## src/rtl/video_timing_ctrl.sv

```systemverilog
// video_timing_ctrl: raster timing generator for one display mode.
// Produces the pixel and line counters, the video_on blanking signal,
// hsync/vsync and the line/frame start pulses. Frames start and stop only on
// frame boundaries, following the level request on run.
// Optional feature: define VTC_FRAME_CNT_EN to add the 16-bit frame_cnt output.
//
// Handshake: run is a level request. While running=0, run=1 at a clock edge
// starts a frame on the next cycle. While running=1, run is looked at only on
// the last pixel of the last line: 1 starts another frame, 0 returns to idle.
module video_timing_ctrl #(
  parameter int H_ACTIVE = 1280,
  parameter int H_FP     = 48,
  parameter int H_SYNC   = 112,
  parameter int H_BP     = 248,
  parameter int V_ACTIVE = 1024,
  parameter int V_FP     = 1,
  parameter int V_SYNC   = 3,
  parameter int V_BP     = 38,
  parameter bit HS_POL   = 1'b1,
  parameter bit VS_POL   = 1'b1
) (
  input  logic        rfr_clk,
  input  logic        reset_n,
  input  logic        run,
  output logic        running,
  output logic [11:0] pixel_cnt,
  output logic [11:0] line_cnt,
  output logic        video_on,
  output logic        hsync,
  output logic        vsync,
  output logic        line_start,
  output logic        frame_start
`ifdef VTC_FRAME_CNT_EN
  , output logic [15:0] frame_cnt
`endif
);

  localparam int H_TOTAL = H_ACTIVE + H_FP + H_SYNC + H_BP;
  localparam int V_TOTAL = V_ACTIVE + V_FP + V_SYNC + V_BP;

  // 13-bit compare constants so a sync window ending exactly at 4096 still decodes.
  localparam logic [12:0] H_ACT_END  = 13'(H_ACTIVE);
  localparam logic [12:0] H_SYNC_BEG = 13'(H_ACTIVE + H_FP);
  localparam logic [12:0] H_SYNC_END = 13'(H_ACTIVE + H_FP + H_SYNC);
  localparam logic [12:0] V_ACT_END  = 13'(V_ACTIVE);
  localparam logic [12:0] V_SYNC_BEG = 13'(V_ACTIVE + V_FP);
  localparam logic [12:0] V_SYNC_END = 13'(V_ACTIVE + V_FP + V_SYNC);
  localparam logic [11:0] H_LAST     = 12'(H_TOTAL - 1);
  localparam logic [11:0] V_LAST     = 12'(V_TOTAL - 1);

  typedef enum logic {IDLE, ACTIVE} state_t;

  state_t      state_q, state_d;
  logic [11:0] pix_d, line_d;
  logic [12:0] pix_x, line_x;
  logic        vo_d, hs_d, vs_d, ls_d, fs_d, act_d;

  // Next state and next raster position; run only matters in IDLE and at frame end.
  always_comb begin
    state_d = state_q;
    pix_d   = pixel_cnt;
    line_d  = line_cnt;
    case (state_q)
      IDLE: begin
        pix_d  = '0;
        line_d = '0;
        if (run) state_d = ACTIVE;
      end
      ACTIVE: begin
        if (pixel_cnt == H_LAST) begin
          pix_d = '0;
          if (line_cnt == V_LAST) begin
            line_d = '0;
            if (!run) state_d = IDLE;
          end else begin
            line_d = line_cnt + 12'd1;
          end
        end else begin
          pix_d = pixel_cnt + 12'd1;
        end
      end
      default: state_d = IDLE;
    endcase
  end

  // Phase decode of the next position, so every registered output describes the same pixel.
  always_comb begin
    act_d  = (state_d == ACTIVE);
    pix_x  = {1'b0, pix_d};
    line_x = {1'b0, line_d};
    vo_d   = act_d && (pix_x < H_ACT_END) && (line_x < V_ACT_END);
    hs_d   = (act_d && (pix_x >= H_SYNC_BEG) && (pix_x < H_SYNC_END)) ? HS_POL : ~HS_POL;
    vs_d   = (act_d && (line_x >= V_SYNC_BEG) && (line_x < V_SYNC_END)) ? VS_POL : ~VS_POL;
    ls_d   = act_d && (pix_d == 12'd0);
    fs_d   = ls_d && (line_d == 12'd0);
  end

  // State, counters and all outputs registered together; reset applies mid-frame.
  always_ff @(posedge rfr_clk) begin
    if (!reset_n) begin
      state_q     <= IDLE;
      pixel_cnt   <= '0;
      line_cnt    <= '0;
      running     <= 1'b0;
      video_on    <= 1'b0;
      hsync       <= ~HS_POL;
      vsync       <= ~VS_POL;
      line_start  <= 1'b0;
      frame_start <= 1'b0;
    end else begin
      state_q     <= state_d;
      pixel_cnt   <= pix_d;
      line_cnt    <= line_d;
      running     <= act_d;
      video_on    <= vo_d;
      hsync       <= hs_d;
      vsync       <= vs_d;
      line_start  <= ls_d;
      frame_start <= fs_d;
    end
  end

`ifdef VTC_FRAME_CNT_EN
  // Frame counter steps in the same cycle frame_start is shown; wraps naturally.
  always_ff @(posedge rfr_clk) begin
    if (!reset_n) begin
      frame_cnt <= '0;
    end else if (fs_d) begin
      frame_cnt <= frame_cnt + 16'd1;
    end
  end
`endif

endmodule

```

## config.mk

```make
export PLATFORM = ihp-sg13g2
export DESIGN_NAME = video_timing_ctrl
export DESIGN_NICKNAME = d
export VERILOG_FILES = /design/src/rtl/video_timing_ctrl.sv
export SDC_FILE = /design/constraint.sdc
export NUM_CORES = 1
export LEC_CHECK = 0
export BUFFER_PORTS_ARGS = -buffer_cell sg13g2_buf_2
export CAP_MARGIN = 20
export CORE_MARGIN = 22
export CORE_UTILIZATION = 40
export CTS_BUF_LIST = sg13g2_buf_4
export CTS_CLUSTER_DIAMETER = 60
export CTS_CLUSTER_SIZE = 4
export DETAILED_ROUTE_END_ITERATION = 8
export GPL_ROUTABILITY_DRIVEN = 1
export PLACE_DENSITY = 0.69
export SLEW_MARGIN = 10
export SYNTH_ARGS = -nofsm -noshare
export SYNTH_HDL_FRONTEND = slang
export SYNTH_SLANG_ARGS = --single-unit
```

## constraint.sdc

```tcl
create_clock -name rfr_clk -period 3.95 [get_ports rfr_clk]
set_clock_uncertainty 0.2 [all_clocks]
set_input_delay 0.9875 -clock rfr_clk [delete_from_list [all_inputs] [get_ports rfr_clk]]
set_output_delay 0.9875 -clock rfr_clk [all_outputs]
set_load 0.01 [all_outputs]
```

==> reports/qor.txt, run 1 <==
max_slew headroom: 0.829
cell area after synthesis: 3210 sq um
GR Overflow Total: 0
Final setup viols: 0
largest net degree at the start of global routing: 9
Slew Viols, Final: 0
placed insts: 262
pwr/cell area: 153 nW/um^2
cells after synthesis: 200
core footprint: 7760 sq um
ANT cells: 0
crit path DAT: 1.80 ns
sw power: 83.0 uW
required time of the worst setup path: 3.83 ns
fin crit share: 0.486
Syn Area/Cell: 16.0 sq um
Yosys reg bits: 30
clock buffer count from CTS: 9
first-pass GRT wire length: 9660 um
CP Class: flop to flop
# nets final: 276
Max rail drop VDD: 983 uV
initial antenna violation count: 0
Synth area leader: dfrbpq_1
Metal2 Track Usage GR: 0.138
number of distinct library cells after synthesis: 35
worst-path maximum fanout: 7
fmax: 521 MHz
share of layout cells above drive strength 1: 0.183
post-synthesis sequential area ratio: 0.458
Metal4 Use GR: 0.000799
drt total wl: 6040 um
status: finished, final reports clean
Root Buffer: buf_4
GRT busiest layer: Metal2
total power: 587 uW
CTS tree: done
hold_buf cts: 0
Comb power frac: 0.026
port bufs: 32
DIE AREA: 17,800 sq um
vias in the first global route: 1,564
I/O pin count: 33
final setup TNS: 0 ns
max cap viols: 0
CTS clk-pin slew, worst paths: 0.04 ns
Die W: 134 um
commonest cells after routing, fill and taps aside: nor2_1, buf_2, dfrbpq_1, tiehi, nand2_1
area growth from synthesis to layout: 19.4%
Pleak: 255 nW
Vias: 1,564
1st-pass router iterations: 4
Tightest Pin Transition: 0.429 ns
clk buf depth: 2
Tot GR Track Use: 0.0507
Synth Flop Type: dfrbpq_1
Initial DRC Count: 84
average wire per standard cell: 22.1 um
Hold Path Class: flop to flop
RSZ-0062 raised after global routing: false
CTS resizes: 0
YS warnings: 1
Skew-Pair Late Insertion Delay: 0.22 ns
drt drc: 0
Tmin final: 1.92 ns
Final Wtd Congestion: 0.491
Post-CTS Setup Inserts: 0
Worst R2R Path Depth: 6
Fillers: 478
Initial Util: 0.414
CTS Sinks: 30
hold path depth: 1
final HPWL from detailed placement: 4720 um
post-layout util: 0.494
internal power: 503 uW
sequential power share: 0.709
top-area cell type share of the netlist area: 0.458
Metal3 usage: 0.0727
CTS H-tree depth: 3
die height: 134 um
# rows: 23
Clock power frac: 0.266
crit end category: flop
pins over their fanout limit: 0
crit path launch type: flop
final hold vios: 0
post-route ant nets: 0
sw frac: 0.141
Finished Layout Cells: 273
synth top area cells: dfrbpq_1, nor2_1, xor2_1, xnor2_1, nand4_1
Via density: 5.73
Tapcells: 0
[Yosys cell counts (5+ instances only)]
master     n
and2_1     9
nand4_1   11
xor2_1    13
inv_1      5
xnor2_1    9
nand3_1   11
dfrbpq_1  30
o21ai_1    7
nor2_1    32
nor2b_1    5
nor3_1    11
nand2_1   16
[through the flow]
step / instance area, sq um / setup slack (ns) / hold slack [ns]
floorplan: 3420 / 2.23 / 0.131
global placement: 3690 / 2.04 / 0.129
detailed placement: 3690 / 2.00 / 0.137
CTS: 3830 / 2.00 / 0.148
global route: 3830 / 1.86 / 0.179
finish: 3830 / 2.03 / 0.142
[area by class of cell]
| cell class | instances | area (sq um) | share of cell area |
|---|---|---|---|
| Multi-Input combinational cell | 158 | 1640 | 0.427 |
| Sequential cell | 30 | 1470 | 0.383 |
| Timing Repair Buffer | 39 | 341 | 0.0890 |
| Tie cell | 30 | 218 | 0.0568 |
| Clock buffer | 9 | 131 | 0.0341 |
| Inverter | 5 | 27.2 | 0.00710 |
| Clock inverter | 2 | 10.9 | 0.00284 |
[critical path, stage by stage (launching register included)]
cell and delay (ns):
dfrbpq_1 0.26, and4_2 0.25, nand4_1 0.39, nor3_2 0.23, a21o_1 0.13, nand4_1 0.16, a221oi_1 0.17
[routing by layer]
| layer | vias up | wire [um] |
|---|---|---|
| Metal4 | 0 | 81 |
| Metal5 | - | 0 |
| Metal3 | 29 | 2510 |
| Metal1 | 835 | - |
| Metal2 | 700 | 3450 |
[cell families after synthesis]
logic type / after synthesis / synth area share
xor+xnor: 22 / 0.0995
mux: 3 / 0.0175
flops: 30 / 0.458
other cells: 1 / 0.00226
buf+inv: 11 / 0.0300
simple gates: 118 / 0.343
compound gates: 15 / 0.0503
[power by group through the flow]
stage          Clock [mW]  Sequential, mW  Combinational (mW)
4_1_cts             0.161           0.416              0.0149
3_3_place_gp            0           0.420              0.0147
2_1_floorplan           0           0.420             0.00866
3_5_place_dp            0           0.420              0.0148
5_1_grt             0.174           0.416              0.0174
6_report            0.156           0.416              0.0150
[state kept, by name, summed over array words and instances, names as in the netlist]
name         count
line_cnt        12
hsync            1
frame_start      1
line_start       1
state_q          1
vsync            1
pixel_cnt       12
video_on         1
[worst paths after layout]
check	to	from	slack, ns
setup / recovery	frame_start$_SDFF_PN0_	pixel_cnt[9]$_SDFF_PN0_	2.03
hold / removal	pixel_cnt[0]$_SDFF_PN0_	pixel_cnt[0]$_SDFF_PN0_	0.14
setup reg to reg	frame_start$_SDFF_PN0_	pixel_cnt[9]$_SDFF_PN0_	2.03
hold reg to reg	pixel_cnt[0]$_SDFF_PN0_	pixel_cnt[0]$_SDFF_PN0_	0.14
Note: power is estimated with default switching activity, not from simulation.
==> run 2, diff against run 1 <==
==> constraint.sdc (replaced) <==
create_clock -name rfr_clk -period 1.9 [get_ports rfr_clk]
set_clock_uncertainty 0.2 [all_clocks]
set_input_delay 0.475 -clock rfr_clk [delete_from_list [all_inputs] [get_ports rfr_clk]]
set_output_delay 0.475 -clock rfr_clk [all_outputs]
set_load 0.01 [all_outputs]
==> reports/qor.txt, run 2 (same netlist as run 1, synthesis figures left out) <==
status: finished, final reports clean
GR Overflow Total: 0
Reg area: 1470 sq um
CTS H-tree depth: 3
vias in the first global route: 1,656
max_slew headroom: 0.866
CTS clk-pin slew, worst paths: 0.04 ns
Slew Viols, Final: 0
drt total wl: 6000 um
first-pass GRT wire length: 9850 um
average wire per standard cell: 21.4 um
DIE AREA: 17,800 sq um
Max rail drop VDD: 2830 uV
CTS Sinks: 30
Root Buffer: buf_4
core footprint: 7760 sq um
pre-CTS setup slack: 0.189 ns
WL Metal2: 3290 um
worst setup margin: 0.164 ns
drt drc: 0
Tmin final: 1.74 ns
# nets final: 283
crit path DAT: 1.62 ns
DR WL Metal4: 149 um
hold_buf cts: 0
die height: 134 um
Worst Hold Margin: 0.149 ns
RSZ-0062 raised after global routing: false
crit end category: flop
Pleak: 254 nW
worst-path maximum fanout: 7
post-layout util: 0.500
Via density: 5.60
Multi-input gate area: 1640 sq um
Die W: 134 um
pwr/cell area: 314 nW/um^2
clock buffer count from CTS: 9
final HPWL from detailed placement: 4760 um
# rows: 23
final setup TNS: 0 ns
Initial Util: 0.414
largest net degree at the start of global routing: 9
max cap viols: 0
share of layout cells above drive strength 1: 0.179
Finished Layout Cells: 280
ANT cells: 0
Tot GR Track Use: 0.0500
Post-DP Area: 3740 sq um
wire length on Metal3: 2560 um
Initial DRC Count: 86
post-route ant nets: 0
required time of the worst setup path: 1.78 ns
Skew-Pair Late Insertion Delay: 0.22 ns
fmax: 576 MHz
clk buf depth: 2
Tightest Pin Transition: 0.335 ns
1st-pass router iterations: 4
Final Instance Area: 3880 sq um
top flop regs: line_cnt x12, pixel_cnt x12
Vias: 1,568
initial antenna violation count: 0
CP Class: flop to flop
DR top layer: Metal4
Tapcells: 0
commonest cells after routing, fill and taps aside: nor2_1, buf_2, dfrbpq_1, tiehi, nand2_1
Hold Path Class: flop to flop
area growth from synthesis to layout: 21.0%
total power: 1.22 mW
I/O pin count: 33
pins over their fanout limit: 0
Final Wtd Congestion: 0.488
final hold vios: 0
CTS tree: done
crit path launch type: flop
Final setup viols: 0
fin crit share: 0.914
placed insts: 269
Fillers: 471
port bufs: 32
-- run 2: cell type report --
type / instances / share of cell area
multi-input cells: 158 / 0.421
flip-flops and latches: 30 / 0.378
repair buffers: 46 / 0.101
tie cells: 30 / 0.0560
clock buffers: 9 / 0.0336
inverters: 5 / 0.00701
clock inverters: 2 / 0.00280
-- run 2: path summary, 6_finish.rpt --
| path | start | to | slack [ns] | depth (start not counted) |
|---|---|---|---|---|
| hold / removal | pixel_cnt[0]$_SDFF_PN0_ | pixel_cnt[0]$_SDFF_PN0_ | 0.15 | 1 |
| setup / recovery | pixel_cnt[10]$_SDFF_PN0_ | frame_start$_SDFF_PN0_ | 0.16 | 6 |
| setup reg to reg | pixel_cnt[10]$_SDFF_PN0_ | frame_start$_SDFF_PN0_ | 0.16 | 6 |
| hold reg to reg | pixel_cnt[0]$_SDFF_PN0_ | pixel_cnt[0]$_SDFF_PN0_ | 0.15 | 1 |
-- run 2: power breakdown --
| part | switching [mW] | internal [mW] |
|---|---|---|
| sequential | 0.00248 | 0.861 |
| clock | 0.148 | 0.176 |
| combinational | 0.0223 | 0.0103 |
-- run 2: critical path, stage by stage (launching register included) --
cell and delay (ns):
dfrbpq_1 0.25, and4_2 0.24, nand4_1 0.24, nor3_2 0.22, a21o_1 0.13, nand4_1 0.15, a221oi_1 0.17
-- run 2: routing by layer --
layer / up-vias / global-route usage
Metal1: 849 / -
Metal2: 691 / 0.132
Metal3: 28 / 0.0755
Metal4: 0 / 0
Metal5: - / 0
-- run 2: what timing repair did --
| item | in CTS | in global routing |
|---|---|---|
| resized for setup | 0 | 0 |
| setup endpoints to repair | 0 | 1 |
| setup buffers | 0 | 0 |
==> run 3, diff against run 2 <==
--- a/config.mk
+++ b/config.mk
@@ -5,16 +5,17 @@
 export SDC_FILE = /design/constraint.sdc
 export NUM_CORES = 1
 export LEC_CHECK = 0
+export ABC_AREA = 1
 export BUFFER_PORTS_ARGS = -buffer_cell sg13g2_buf_2
 export CAP_MARGIN = 20
 export CORE_MARGIN = 22
-export CORE_UTILIZATION = 40
+export CORE_UTILIZATION = 55
 export CTS_BUF_LIST = sg13g2_buf_4
 export CTS_CLUSTER_DIAMETER = 60
 export CTS_CLUSTER_SIZE = 4
 export DETAILED_ROUTE_END_ITERATION = 8
 export GPL_ROUTABILITY_DRIVEN = 1
-export PLACE_DENSITY = 0.69
+export PLACE_DENSITY = 0.88
 export SLEW_MARGIN = 10
 export SYNTH_ARGS = -nofsm -noshare
 export SYNTH_HDL_FRONTEND = slang
==> reports/qor.txt, run 3 <==
clk buf depth: 2
Metal4 Use GR: 0.000696
clock buffer count from CTS: 9
Vias: 1,575
synth cell count leaders: nor2_1, dfrbpq_1, inv_1, nand3_1, nand2_1
Yosys reg bits: 30
YS warnings: 1
fmax: 542 MHz
internal power: 1.05 mW
hold path startpoint: pixel_cnt[2]$_SDFF_PN0_
share of layout cells above drive strength 1: 0.255
Clock power frac: 0.264
commonest cells after routing, fill and taps aside: nor2_1, buf_2, tiehi
Metal3 usage: 0.0903
CTS clk-pin slew, worst paths: 0.04 ns
CTS tree: done
Synth area leader: dfrbpq_1
Initial Util: 0.563
Root Buffer: buf_4
Skew-Pair Late Insertion Delay: 0.22 ns
Syn Area/Cell: 14.3 sq um
Tmin final: 1.85 ns
sw frac: 0.151
max cap viols: 0
Metal2 Track Usage GR: 0.161
area growth from synthesis to layout: 29.3%
die height: 117 um
CTS Sinks: 30
I/O pin count: 33
drt total wl: 6070 um
Tightest Pin Transition: 0.244 ns
top-area cell type share of the netlist area: 0.498
Final Instance Area: 3810 sq um
cell area after synthesis: 2950 sq um
post-route ant nets: 0
Hold Path Class: flop to flop
DIE AREA: 13,700 sq um
Tot GR Track Use: 0.0608
largest net degree at the start of global routing: 9
Comb power frac: 0.038
synth top area cells: dfrbpq_1, nor2_1, nand3_1, nand2_1, inv_1
Reg2Reg Setup Slack: 0.05 ns
# nets final: 305
pwr/cell area: 325 nW/um^2
core footprint: 5240 sq um
Reg2Reg Launch Point: pixel_cnt[1]$_SDFF_PN0_
GR Overflow Total: 0
sequential power share: 0.698
Final Wtd Congestion: 0.513
port bufs: 32
crit end category: flop
pins over their fanout limit: 0
Synth Flop Type: dfrbpq_1
Max rail drop VDD: 2220 uV
crit path launch type: flop
Worst R2R Path Depth: 12
ANT cells: 0
Fillers: 265
crit path from: pixel_cnt[1]$_SDFF_PN0_
crit-path cells: nand2_2, nor2b_2, nand2_2, nor2_2, nand4_1, nor3_2, nand4_1, nor2_2, nand2b_1, nor2b_2, nand2_2, nor2b_1
Post-DP Area: 3510 sq um
GRT busiest layer: Metal2
CP peak stage delay: 0.21 ns
final hold vios: 0
Hold EP: pixel_cnt[2]$_SDFF_PN0_
initial antenna violation count: 0
Final setup viols: 0
slowest library cell on the worst path: dfrbpq_2
drt drc: 0
1st-pass router iterations: 4
final HPWL from detailed placement: 4550 um
Slew Viols, Final: 0
final setup TNS: 0 ns
fin crit share: 0.971
Die W: 117 um
cells after synthesis: 206
average wire per standard cell: 20.1 um
Pleak: 107 nW
Tapcells: 0
hold path depth: 2
number of distinct library cells after synthesis: 24
worst-path maximum fanout: 4
# rows: 19
top flop regs: line_cnt x12, pixel_cnt x12
first-pass GRT wire length: 8970 um
CTS H-tree depth: 3
Initial DRC Count: 126
count leader, synth: nor2_1
post-layout util: 0.727
required time of the worst setup path: 1.80 ns
Worst Hold Margin: 0.134 ns
post-synthesis sequential area ratio: 0.498
status: finished, final reports clean
most common cell after layout, fill and taps aside: nor2_1
max_slew headroom: 0.903
Via density: 5.22
RSZ-0062 raised after global routing: true
FF-to-FF End: frame_start$_SDFF_PN0_
crit path DAT: 1.75 ns
hold_buf cts: 0
CP Class: flop to flop
sw power: 187 uW
vias in the first global route: 1,513
cell mode on critical path: nand2_2
==> run 3: power by group through the flow <==
stage / registers, mW / clock network [mW] / logic [mW]
global route: 0.864 / 0.366 / 0.0526
CTS: 0.864 / 0.334 / 0.0439
finish: 0.865 / 0.328 / 0.0467
floorplan: 0.875 / 0 / 0.0254
global placement: 0.873 / 0 / 0.0429
detailed placement: 0.874 / 0 / 0.0436
==> run 3: layout make-up <==
class / instances / area [sq um] / share of cell area
Sequential cell: 30 / 1480 / 0.388
Multi-Input combinational cell: 149 / 1350 / 0.354
Timing Repair Buffer: 58 / 483 / 0.127
Tie cell: 30 / 218 / 0.0571
Inverter: 24 / 140 / 0.0366
Clock buffer: 9 / 131 / 0.0343
Clock inverter: 2 / 10.9 / 0.00286
==> run 3: cell families (layout without fill, tap and decap cells) <==
family                 count (synthesis)  in the layout  synth area share
AO/OA/AOI/OAI                         13             13            0.0400
XOR/XNOR                               2              2           0.00985
buffers and inverters                 26             93            0.0535
flip-flops                            30             30             0.498
other                                  1             30           0.00246
AND/OR/NAND/NOR                      134            134             0.396
==> run 3: metal layers <==
| layer | vias to the layer above | wire length [um] |
|---|---|---|
| Metal5 | - | 0 |
| Metal4 | 0 | 253 |
| Metal3 | 47 | 2510 |
| Metal2 | 679 | 3310 |
| Metal1 | 849 | - |
==> run 3: through the flow <==
stage	worst slack, ns	power, mW	instances
after floorplan	0.198	0.900	235
after global placement	0.0793	0.916	276
after detailed placement	0.0259	0.917	276
after CTS	0.0127	1.24	287
after global routing	-0.0854	1.28	302
final	0.0544	1.24	302
==> run 3: worst max-delay path by stage <==
stage / depth (start not counted) / slack (ns) / to
detailed placement: 13 / 0.03 / frame_start$_SDFF_PN0_
global route: 12 / -0.09 / line_cnt[11]$_SDFF_PN0_
CTS: 13 / 0.01 / frame_start$_SDFF_PN0_
finish: 12 / 0.05 / frame_start$_SDFF_PN0_
global placement: 13 / 0.08 / frame_start$_SDFF_PN0_
floorplan: 13 / 0.20 / frame_start$_SDFF_PN0_
==> run 3: timing repair <==
| action | in CTS | in global routing |
|---|---|---|
| endpoints found under the setup margin | 0 | 6 |
| setup buffers | 0 | 15 |
| gates resized for setup | 0 | 16 |
==> run 3: critical path: cells and delay by family, from the launching register on <==
| family | cells | cell delay, ns |
|---|---|---|
| simple gates | 12 | 1.31 |
| flops | 1 | 0.21 |
